===== src/rtl/tdm_demux4_pkg.sv =====
// Shared types for the 4-slot TDM demultiplexer: channel count, slot index and framer state.
package tdm_demux4_pkg;

  localparam int unsigned NUM_CH = 4;

  typedef logic [1:0] slot_t;

  typedef enum logic {HUNT, LOCKED} state_e;

  function automatic logic [NUM_CH-1:0] slot_onehot(input slot_t s);
    logic [NUM_CH-1:0] oh;
    oh    = '0;
    oh[s] = 1'b1;
    return oh;
  endfunction

endpackage


===== src/rtl/tdm_slot_counter.sv =====
// Modulo-4 slot counter with synchronous clear, load-to-1 and increment (priority in that order).
module tdm_slot_counter
  import tdm_demux4_pkg::*;
(
  input  logic  clk,
  input  logic  clear,
  input  logic  load1,
  input  logic  inc,
  output slot_t slot
);

  slot_t slot_q;

  always_ff @(posedge clk) begin
    if (clear) begin
      slot_q <= '0;
    end else if (load1) begin
      slot_q <= slot_t'(1);
    end else if (inc) begin
      slot_q <= slot_q + slot_t'(1);
    end
  end

  assign slot = slot_q;

endmodule


===== src/rtl/tdm_demux4.sv =====
// 4-slot TDM demultiplexer with frame_sync hunting/locking and resync on misplaced sync.
// Define TDM_DEMUX4_FRAME_BUF_EN to present whole frames at once from shadow registers.
module tdm_demux4
  import tdm_demux4_pkg::*;
#(
  parameter int unsigned CH_W = 1
) (
  input  logic              clk,
  input  logic              rst_n,
  input  logic [CH_W-1:0]   din,
  input  logic              din_valid,
  input  logic              frame_sync,
  output logic [CH_W-1:0]   a,
  output logic [CH_W-1:0]   b,
  output logic [CH_W-1:0]   c,
  output logic [CH_W-1:0]   d,
  output logic [NUM_CH-1:0] ch_valid,
  output logic              frame_done,
  output logic              sync_err
);

  state_e state_q, state_d;
  slot_t  slot, sel;
  logic   route, load1, inc, err, done;

  tdm_slot_counter u_slot_counter (
    .clk   (clk),
    .clear (!rst_n),
    .load1 (load1),
    .inc   (inc),
    .slot  (slot)
  );

  always_comb begin
    state_d = state_q;
    route   = 1'b0;
    sel     = '0;
    load1   = 1'b0;
    inc     = 1'b0;
    err     = 1'b0;
    done    = 1'b0;
    if (din_valid) begin
      case (state_q)
        HUNT: begin
          if (frame_sync) begin
            state_d = LOCKED;
            route   = 1'b1;
            load1   = 1'b1;
          end
        end
        LOCKED: begin
          route = 1'b1;
          // A sync away from slot 0 restarts the frame on this sample.
          if (frame_sync && (slot != '0)) begin
            load1 = 1'b1;
            err   = 1'b1;
          end else begin
            sel  = slot;
            inc  = 1'b1;
            done = (slot == slot_t'(NUM_CH - 1));
          end
        end
        default: state_d = HUNT;
      endcase
    end
  end

  always_ff @(posedge clk) begin
    if (!rst_n) begin
      state_q <= HUNT;
    end else begin
      state_q <= state_d;
    end
  end

  logic [CH_W-1:0] ch_q [NUM_CH];

`ifdef TDM_DEMUX4_FRAME_BUF_EN
  logic [CH_W-1:0] sh_a_q, sh_b_q, sh_c_q;

  always_ff @(posedge clk) begin
    if (!rst_n) begin
      for (int i = 0; i < NUM_CH; i++) ch_q[i] <= '0;
      sh_a_q     <= '0;
      sh_b_q     <= '0;
      sh_c_q     <= '0;
      ch_valid   <= '0;
      frame_done <= 1'b0;
      sync_err   <= 1'b0;
    end else begin
      ch_valid   <= '0;
      frame_done <= done;
      sync_err   <= err;
      if (route) begin
        case (sel)
          2'd0: sh_a_q <= din;
          2'd1: sh_b_q <= din;
          2'd2: sh_c_q <= din;
          default: begin
            // Slot 3 is only reached after slots 0..2 of the same frame refreshed the shadows.
            ch_q[0]  <= sh_a_q;
            ch_q[1]  <= sh_b_q;
            ch_q[2]  <= sh_c_q;
            ch_q[3]  <= din;
            ch_valid <= '1;
          end
        endcase
      end
    end
  end
`else
  always_ff @(posedge clk) begin
    if (!rst_n) begin
      for (int i = 0; i < NUM_CH; i++) ch_q[i] <= '0;
      ch_valid   <= '0;
      frame_done <= 1'b0;
      sync_err   <= 1'b0;
    end else begin
      ch_valid   <= '0;
      frame_done <= done;
      sync_err   <= err;
      if (route) begin
        ch_q[sel] <= din;
        ch_valid  <= slot_onehot(sel);
      end
    end
  end
`endif

  assign a = ch_q[0];
  assign b = ch_q[1];
  assign c = ch_q[2];
  assign d = ch_q[3];

endmodule


===== config.mk =====
export PLATFORM = asap7
export DESIGN_NAME = tdm_demux4
export DESIGN_NICKNAME = d
export VERILOG_FILES = /design/src/rtl/tdm_demux4_pkg.sv /design/src/rtl/tdm_slot_counter.sv /design/src/rtl/tdm_demux4.sv
export SDC_FILE = /design/constraint.sdc
export NUM_CORES = 1
export LEC_CHECK = 0
export BUFFER_PORTS_ARGS = -buffer_cell BUFx3_ASAP7_75t_R
export CAP_MARGIN = 20
export CORE_AREA = 2.5 2.5 8.3 8.5
export CORNER = TC
export CTS_BUF_LIST = BUFx8_ASAP7_75t_R
export DETAILED_ROUTE_END_ITERATION = 10
export DIE_AREA = 0 0 10.8 11
export GPL_ROUTABILITY_DRIVEN = 0
export SYNTH_ARGS = -nofsm -noshare
export SYNTH_HDL_FRONTEND = slang
export SYNTH_SLANG_ARGS = --single-unit

===== constraint.sdc =====
# times in ps, capacitances in fF
create_clock -name clk -period 350 [get_ports clk]
set_input_delay 35 -clock clk [delete_from_list [all_inputs] [get_ports clk]]
set_output_delay 35 -clock clk [all_outputs]
set_load 5 [all_outputs]

==> results of run 1 <==
[stage by stage]
stage / power (mW) / utilization (%) / std cells / instance area, um2
global placement: 0.0567 / 31.5 / 114 / 10.2
CTS: 0.101 / 33.2 / 118 / 10.8
floorplan: 0.0543 / - / 60 / 7.99
finish: 0.100 / 33.2 / 118 / 10.8
detailed placement: 0.0568 / 31.5 / 114 / 10.2
global route: 0.103 / 33.2 / 118 / 10.8
[cell families (layout without fill, tap and decap cells)]
| family | count (synthesis) | count (layout) | synth area share, % |
|---|---|---|---|
| AOI/OAI and AO/OA | 14 | 14 | 18.6 |
| buffers and inverters | 17 | 33 | 11.3 |
| DFF | 13 | 13 | 47.4 |
| and+or+nand+nor | 16 | 16 | 22.6 |
[Yosys cell counts, types with 2 or more instances]
master	n	share of area, %
NAND2x1	2	2.2
DFFHQNx1	13	47
AO21x1	4	4.4
INVx1	14	7.7
AND3x1	5	5.5
OA21x2	3	3.8
OA211x2	4	5.8
AND2x2	3	3.3
[registers in the layout (all words and copies together) (netlist names)]
| register | cells |
|---|---|
| ch_q | 4 |
| ch_valid | 4 |
| frame_done | 1 |
| state_q | 1 |
| sync_err | 1 |
| u_slot_counter.slot | 2 |
[worst paths after layout]
check | from | end | slack [ps]
setup / recovery | state_q | ch_q[1] | 149
hold / removal | frame_sync | sync_err | 14
hold reg to reg | u_slot_counter.slot[0] | ch_valid[2] | 74
setup reg to reg | state_q | ch_q[1] | 149
[report_power, final]
group          switching [mW]  internal [mW]
sequential           0.000869         0.0456
clock                  0.0148         0.0295
combinational         0.00525        0.00391
[worst max-delay path, cell delays in order (launching register included)]
cell,delay (ps)
DFFHQNx1,63
INVx1,29
AND4x2,47
AND3x4,30
AO21x2,20
[layout make-up]
cell class,count,area (um2),area share (%)
clock buffer,3,0.525,4.86
clock inverter,1,0.0437,0.405
inverter,15,0.685,6.35
multi-input combinational,30,3.30,30.5
sequential,13,3.79,35.1
tap,42,1.22,11.4
timing repair buffer,14,1.22,11.4
[layer usage]
metal / vias to the layer above / share of wire (%) / GRT usage [%]
M1: 230 / - / -
M2: 269 / 38 / 3.25
M3: 29 / 41 / 2.81
M4: 9 / 16 / 1.81
M5: 0 / 3.2 / 0.851
M6: 0 / 0 / 0
M7: - / 0 / 0
==> summary.md, run 1 <==
| Metric | Value |
|---|---|
| Die Area | 119 um2 |
| Share of cells above drive strength 1 | 43.4% |
| Critical path type | flip-flop to flip-flop |
| Post-synth cell types | 20 |
| Fmax | 4990 MHz |
| WP data required | 382 ps |
| Outcome | finished clean |
| Gate Count Post-Synth | 60 |
| TritonCTS clock tree | done |
| Overflow after GRT | 0 |
| Post-layout min period | 201 ps |
| Post-CTS sizing | 0 |
| Hold-fix buffers, CTS | 0 |
| Commonest non-fill, non-tap cell in the layout | INVx1 |
| Max clock buf depth | 2 |
| RSZ-0062 raised after global routing | false |
| Cell count of the worst reg-to-reg path | 4 |
| Num CTS Buffers | 3 |
| Maximum VDD drop | 4.20 mV |
| First DRT Iteration DRCs | 5 |
| Cell Pwr Density | 9270 nW/um2 |
| # rows | 21 |
| Port buffer count | 14 |
| Final Hold Fails | 0 |
| # IOs | 15 |
| Die Span X | 10.8 um |
| Crit-path max FO | 5 |
| Fillers | 163 |
| CTS sink cnt | 13 |
| Max Cap Viol | 0 |
| Largest net degree at the start of global routing | 14 |
| Startpoint Class | flip-flop |
| First-pass GRT wire length | 240 um |
| Worst hold path class | primary input to flip-flop |
| Synth Net Count | 65 |
| Final Net Count | 82 |
| WL M4 | 25 um |
| First drt pass iteration count | 2 |
| Hold slack | 14.4 ps |
| Dpl hpwl | 125 um |
| CTS Root Cell | BUFx8 |
| Final WS setup | 149 ps |
| Ant. Diodes | 0 |
| Initial Util | 24.6% |
| Area Growth Syn to Fin | 35.0% |
| Die Y | 11 um |
| GRT Overall Usage | 1.74% |
| Post-DRT Antenna Nets | 0 |
| Post-CTS Repair Setup Buffers | 0 |
| Ys Warns | 1 |
| Skew final | 1.16 ps |
| Residual DRC | 0 |
| M2 WL | 59 um |
| Yosys reg bits | 13 |
| Worst skew pair latency | 43 ps |
| Post-synth ARST share | 0% |
| CP Data Arrival Time | 233 ps |
| WL/cell | 1.31 um |
| Worst-Margin Slew | 55.4 ps |
| Most frequent cells in the layout | 15 x INVx1, 14 x BUFx3, 13 x DFFHQNx1, 5 x AND3x1 |
| Final Max Tran Viols | 0 |
| Post-Syn Area per Cell | 0.133 um2 |
| Synth Cell Area | 7.99 um2 |
| Slew Limit Headroom | 82.7% |
| Core Footprint | 32.5 um2 |
| Hold path cells | 2 |
| Commonest register cell after synthesis | DFFHQNx1 |
| Lkg Pwr | 10.0 nW |
| Vias | 537 |
| Fin Setup TNS | 0 ps |
| Number of global-route vias before repair | 491 |
| CP Capture Type | flip-flop |
| Final setup violation count | 0 |
| Final wirelength | 155 um |
| Routed vias/inst | 4.55 |
| Register area share after synthesis | 47.4% |
| H-tree depth | 1 |
| Period utilisation layout | 57.3% |
| Routed length on M3 | 64 um |
| Clk slew on worst S/H paths | 12 ps |
| Setup Slack @ Placement | 148 ps |
Power figures use the tool's default switching activity.
==> inputs of run 2 (changes only) <==
==> constraint.sdc (replaced) <==
# times in ps, capacitances in fF
create_clock -name clk -period 210 [get_ports clk]
set_input_delay 21 -clock clk [delete_from_list [all_inputs] [get_ports clk]]
set_output_delay 21 -clock clk [all_outputs]
set_load 5 [all_outputs]
==> summary.md, run 2 (synthesis gave the netlist of run 1 again) <==
| Metric | Value |
|---|---|
| # IOs | 15 |
| Setup Slack @ Placement | 9.71 ps |
| TritonCTS clock tree | done |
| Dpl hpwl | 125 um |
| Lkg Pwr | 10.4 nW |
| Critical path type | flip-flop to flip-flop |
| Max incr delay on CP | 64 ps |
| # rows | 21 |
| Worst setup path start | u_slot_counter.slot[0] |
| First drt pass iteration count | 2 |
| Worst skew pair latency | 43 ps |
| Post-layout min period | 199 ps |
| Overflow after GRT | 0 |
| Residual DRC | 0 |
| Reg2Reg Setup Slack | 11 ps |
| H-tree depth | 1 |
| WL/cell | 1.25 um |
| Cell Pwr Density | 15300 nW/um2 |
| Die Y | 11 um |
| Area Growth Syn to Fin | 37.4% |
| Vias | 529 |
| Port buffer count | 14 |
| Max clock buf depth | 2 |
| Skew final | 1.20 ps |
| GRT M2 Usage | 3.22% |
| Hold_sp | frame_sync |
| Maximum VDD drop | 6.59 mV |
| Final setup violation count | 0 |
| Hold-fix buffers, CTS | 0 |
| Startpoint Class | flip-flop |
| RSZ-0062 raised after global routing | false |
| M4 usage | 1.63% |
| WL M4 | 20 um |
| Number of global-route vias before repair | 512 |
| Slew Limit Headroom | 84.7% |
| Hold path cells | 2 |
| First DRT Iteration DRCs | 1 |
| Worst-Margin Slew | 48.9 ps |
| Final Max Tran Viols | 0 |
| Num CTS Buffers | 3 |
| Die Area | 119 um2 |
| Cell count of the worst reg-to-reg path | 4 |
| Share of cells above drive strength 1 | 46.2% |
| Most used routing layer | M2 |
| Max Cap Viol | 0 |
| CTS Root Cell | BUFx8 |
| FF-to-FF End | ch_q[1] |
| CP Cell Sequence | INVx1, AND4x2, AND3x4, AO21x2 |
| Post-CTS sizing | 0 |
| CTS sink cnt | 13 |
| Final Net Count | 84 |
| Crit-path max FO | 4 |
| CP Data Arrival Time | 232 ps |
| Outcome | finished clean |
| Fin Setup TNS | 0 ps |
| Worst hold path class | primary input to flip-flop |
| Fmax | 5030 MHz |
| Largest net degree at the start of global routing | 14 |
| Post-CTS Repair Setup Buffers | 0 |
| Period utilisation layout | 94.8% |
| Slowest cell on the critical path | DFFHQNx1 |
| Final wirelength | 150 um |
| Routed vias/inst | 4.41 |
| CP Capture Type | flip-flop |
| Ant. Diodes | 0 |
| Worst Hold Path EP | sync_err |
| Final WS setup | 11.0 ps |
| Post-DRT Antenna Nets | 0 |
| M2 WL | 58 um |
| Final Hold Fails | 0 |
| Initial Util | 24.6% |
| Die Span X | 10.8 um |
| Commonest non-fill, non-tap cell in the layout | BUFx3 |
| Routed length on M3 | 66 um |
| Reg2reg start | u_slot_counter.slot[0] |
| First-pass GRT wire length | 243 um |
| Most frequent cells in the layout | 16 x BUFx3, 14 x INVx1, 13 x DFFHQNx1, 5 x AND3x1 |
| M3 Usage GRT | 2.84% |
| WP data required | 243 ps |
| GRT Overall Usage | 1.68% |
| Core Footprint | 32.5 um2 |
| Clk slew on worst S/H paths | 12 ps |
## run 2: cell count changes in the layout (fill, tap and decap cells not counted), sizes merged
cell,before,now
BUF,17,19
## run 2: worst max-delay path, delay by kind of cell, from the launching register on
kind	cells	cell delay [ps]
AND/OR/NAND/NOR	2	76
flip-flops	1	64
buffers and inverters	1	28
AO/OA/AOI/OAI	1	20
## run 2: final cells by class
class                   instances  area [um2]
well taps                      42        1.22
clock buffers                   3       0.525
flip-flops and latches         13        3.79
clock inverters                 1      0.0583
multi-input cells              30        3.30
repair buffers                 16        1.40
inverters                      15       0.685
fillers                       149        21.5
## run 2: how the worst max path moves through the flow
stage,slack [ps],cells after the start,endpoint
4_1_cts,12,4,ch_q[1]
2_1_floorplan,17,4,ch_q[1]
6_report,11,4,ch_q[1]
3_5_place_dp,10,4,ch_q[1]
3_3_place_gp,15,4,ch_q[1]
5_1_grt,6,4,ch_q[1]
## run 2: power by group
group	leakage [nW]	switching, mW	internal [mW]
Combinational	6.73	0.00887	0.00701
Clock	0.767	0.0252	0.0495
Sequential	2.87	0.00126	0.0760
## run 2: metal layers
| metal | share of wire (%) | vias to the layer above |
|---|---|---|
| M7 | 0 | - |
| M6 | 0 | 0 |
| M5 | 2.7 | 0 |
| M4 | 13 | 10 |
| M3 | 44 | 26 |
| M2 | 39 | 259 |
| M1 | - | 234 |
## run 2: stage by stage
| stage | cell area (um2) | util [%] | std cells | hold WS [ps] | total power [mW] |
|---|---|---|---|---|---|
| 3_5_place_dp | 10.4 | 32.0 | 116 | 47.0 | 0.0952 |
| 4_1_cts | 11.0 | 33.8 | 120 | 0.656 | 0.169 |
| 6_report | 11.0 | 33.8 | 120 | 0.230 | 0.168 |
| 5_1_grt | 11.0 | 33.8 | 120 | 0.295 | 0.173 |
| 3_3_place_gp | 10.4 | 32.0 | 116 | 47.1 | 0.0951 |
| 2_1_floorplan | 7.99 | - | 60 | 23.1 | 0.0905 |
==> inputs of run 3 (changes only) <==
--- a/config.mk
+++ b/config.mk
@@ -13,6 +13,7 @@
 export DETAILED_ROUTE_END_ITERATION = 10
 export DIE_AREA = 0 0 10.8 11
 export GPL_ROUTABILITY_DRIVEN = 0
+export GPL_TIMING_DRIVEN = 0
 export SYNTH_ARGS = -nofsm -noshare
 export SYNTH_HDL_FRONTEND = slang
 export SYNTH_SLANG_ARGS = --single-unit
==> summary.md, run 3 (synthesis gave the netlist of run 1 again) <==
| Metric | Value |
|---|---|
| First drt pass iteration count | 1 |
| Num CTS Buffers | 3 |
| Max clock buf depth | 2 |
| Fmax | 4960 MHz |
| RSZ-0062 raised after global routing | false |
| Core Footprint | 32.5 um2 |
| Die Area | 119 um2 |
| Largest net degree at the start of global routing | 11 |
| Critical path type | flip-flop to flip-flop |
| Period utilisation layout | 95.9% |
| Slew Limit Headroom | 82.3% |
| Post-CTS Repair Setup Buffers | 0 |
| Setup Slack @ Placement | 7.37 ps |
| Maximum VDD drop | 6.70 mV |
| WL M4 | 20 um |
| Worst skew pair latency | 42 ps |
| Overflow after GRT | 0 |
| Clk slew on worst S/H paths | 12 ps |
| H-tree depth | 1 |
| Final setup violation count | 0 |
| Fin Setup TNS | 0 ps |
| Cell Pwr Density | 15200 nW/um2 |
| Area Growth Syn to Fin | 37.6% |
| Vias | 548 |
| Final WS setup | 8.53 ps |
| Final Net Count | 84 |
| First-pass GRT wire length | 246 um |
| Hold-fix buffers, CTS | 1 |
| CTS Root Cell | BUFx8 |
| Die Span X | 10.8 um |
| Port buffer count | 13 |
| Most used routing layer | M2 |
| Worst hold path class | primary input to flip-flop |
| Dpl hpwl | 129 um |
| Ant. Diodes | 0 |
| Crit-path max FO | 5 |
| Routed vias/inst | 4.57 |
| Post-DRT Antenna Nets | 0 |
| Skew final | 1.06 ps |
| Startpoint Class | flip-flop |
| Most frequent cells in the layout | 15 x INVx1, 13 x DFFHQNx1, 13 x BUFx3, 5 x AND3x1 |
| CP Capture Type | flip-flop |
| M4 usage | 1.53% |
| Worst-Margin Slew | 56.6 ps |
| # IOs | 15 |
| Outcome | finished clean |
| CTS sink cnt | 13 |
| Residual DRC | 0 |
| Lkg Pwr | 10.2 nW |
| GRT M2 Usage | 3.28% |
| M2 WL | 63 um |
| Post-CTS sizing | 0 |
| CP Data Arrival Time | 233 ps |
| Final Max Tran Viols | 0 |
| WP data required | 242 ps |
| Final Hold Fails | 0 |
| # rows | 21 |
| Final wirelength | 155 um |
| Die Y | 11 um |
| GRT Overall Usage | 1.67% |
| M3 Usage GRT | 2.69% |
| Max Cap Viol | 0 |
| Initial Util | 24.6% |
| First DRT Iteration DRCs | 0 |
| Total power | 167 uW |
| Post-layout min period | 201 ps |
| TritonCTS clock tree | done |
| WL/cell | 1.29 um |
| Commonest non-fill, non-tap cell in the layout | INVx1 |
| Routed length on M3 | 65 um |
| Share of cells above drive strength 1 | 44.9% |
| Number of global-route vias before repair | 514 |
==> run 3: cell types whose count changed in the layout (fill, tap and decap cells not counted) <==
cell and change:
BUFx2 +2, BUFx3 -3, BUFx6f +1, INVx1 +1, INVx2 -1
==> run 3: critical path, cell delays in order, from the launching register on <==
cell,delay (ps)
DFFHQNx1,63
INVx1,30
AND4x2,47
AND3x4,30
AO21x2,20
==> run 3: path summary, 6_finish.rpt <==
path | from | slack, ps | endpoint | depth (start not counted)
worst min register to register | u_slot_counter.slot[0] | 76 | ch_valid[2] | 1
worst min-delay path | din | 3 | ch_q[2] | 2
worst max-delay path | state_q | 9 | ch_q[1] | 4
worst max register to register | state_q | 9 | ch_q[1] | 4
==> run 3: power breakdown <==
group | total (mW) | leakage, nW | switching (mW) | internal, mW
combinational | 0.0162 | 6.63 | 0.00893 | 0.00729
sequential | 0.0775 | 2.87 | 0.00147 | 0.0760
clock | 0.0731 | 0.742 | 0.0239 | 0.0492
==> run 3: per-stage QoR <==
step	utilization (%)	instances	hold WS, ps	cell area [um2]
floorplan	-	60	23.1	7.99
global placement	31.9	115	44.3	10.4
finish	33.9	120	2.89	11.0
detailed placement	31.9	115	44.6	10.4
CTS	33.9	120	2.59	11.0
global route	33.9	120	3.64	11.0
==> run 3: cell type report <==
class                      count  area (um2)
clock inverter                 1      0.0437
sequential                    13        3.79
tap                           42        1.22
buffer                         2       0.219
timing repair buffer          14        1.21
fill                         157        21.5
clock buffer                   3       0.525
multi-input combinational     30        3.30
inverter                      15       0.685
==> run 3: per-layer routing <==
| layer | part of all wire, % | up-vias |
|---|---|---|
| M6 | 0 | 0 |
| M7 | 0 | - |
| M4 | 13 | 9 |
| M1 | - | 234 |
| M2 | 41 | 285 |
| M5 | 4.5 | 0 |
| M3 | 42 | 20 |
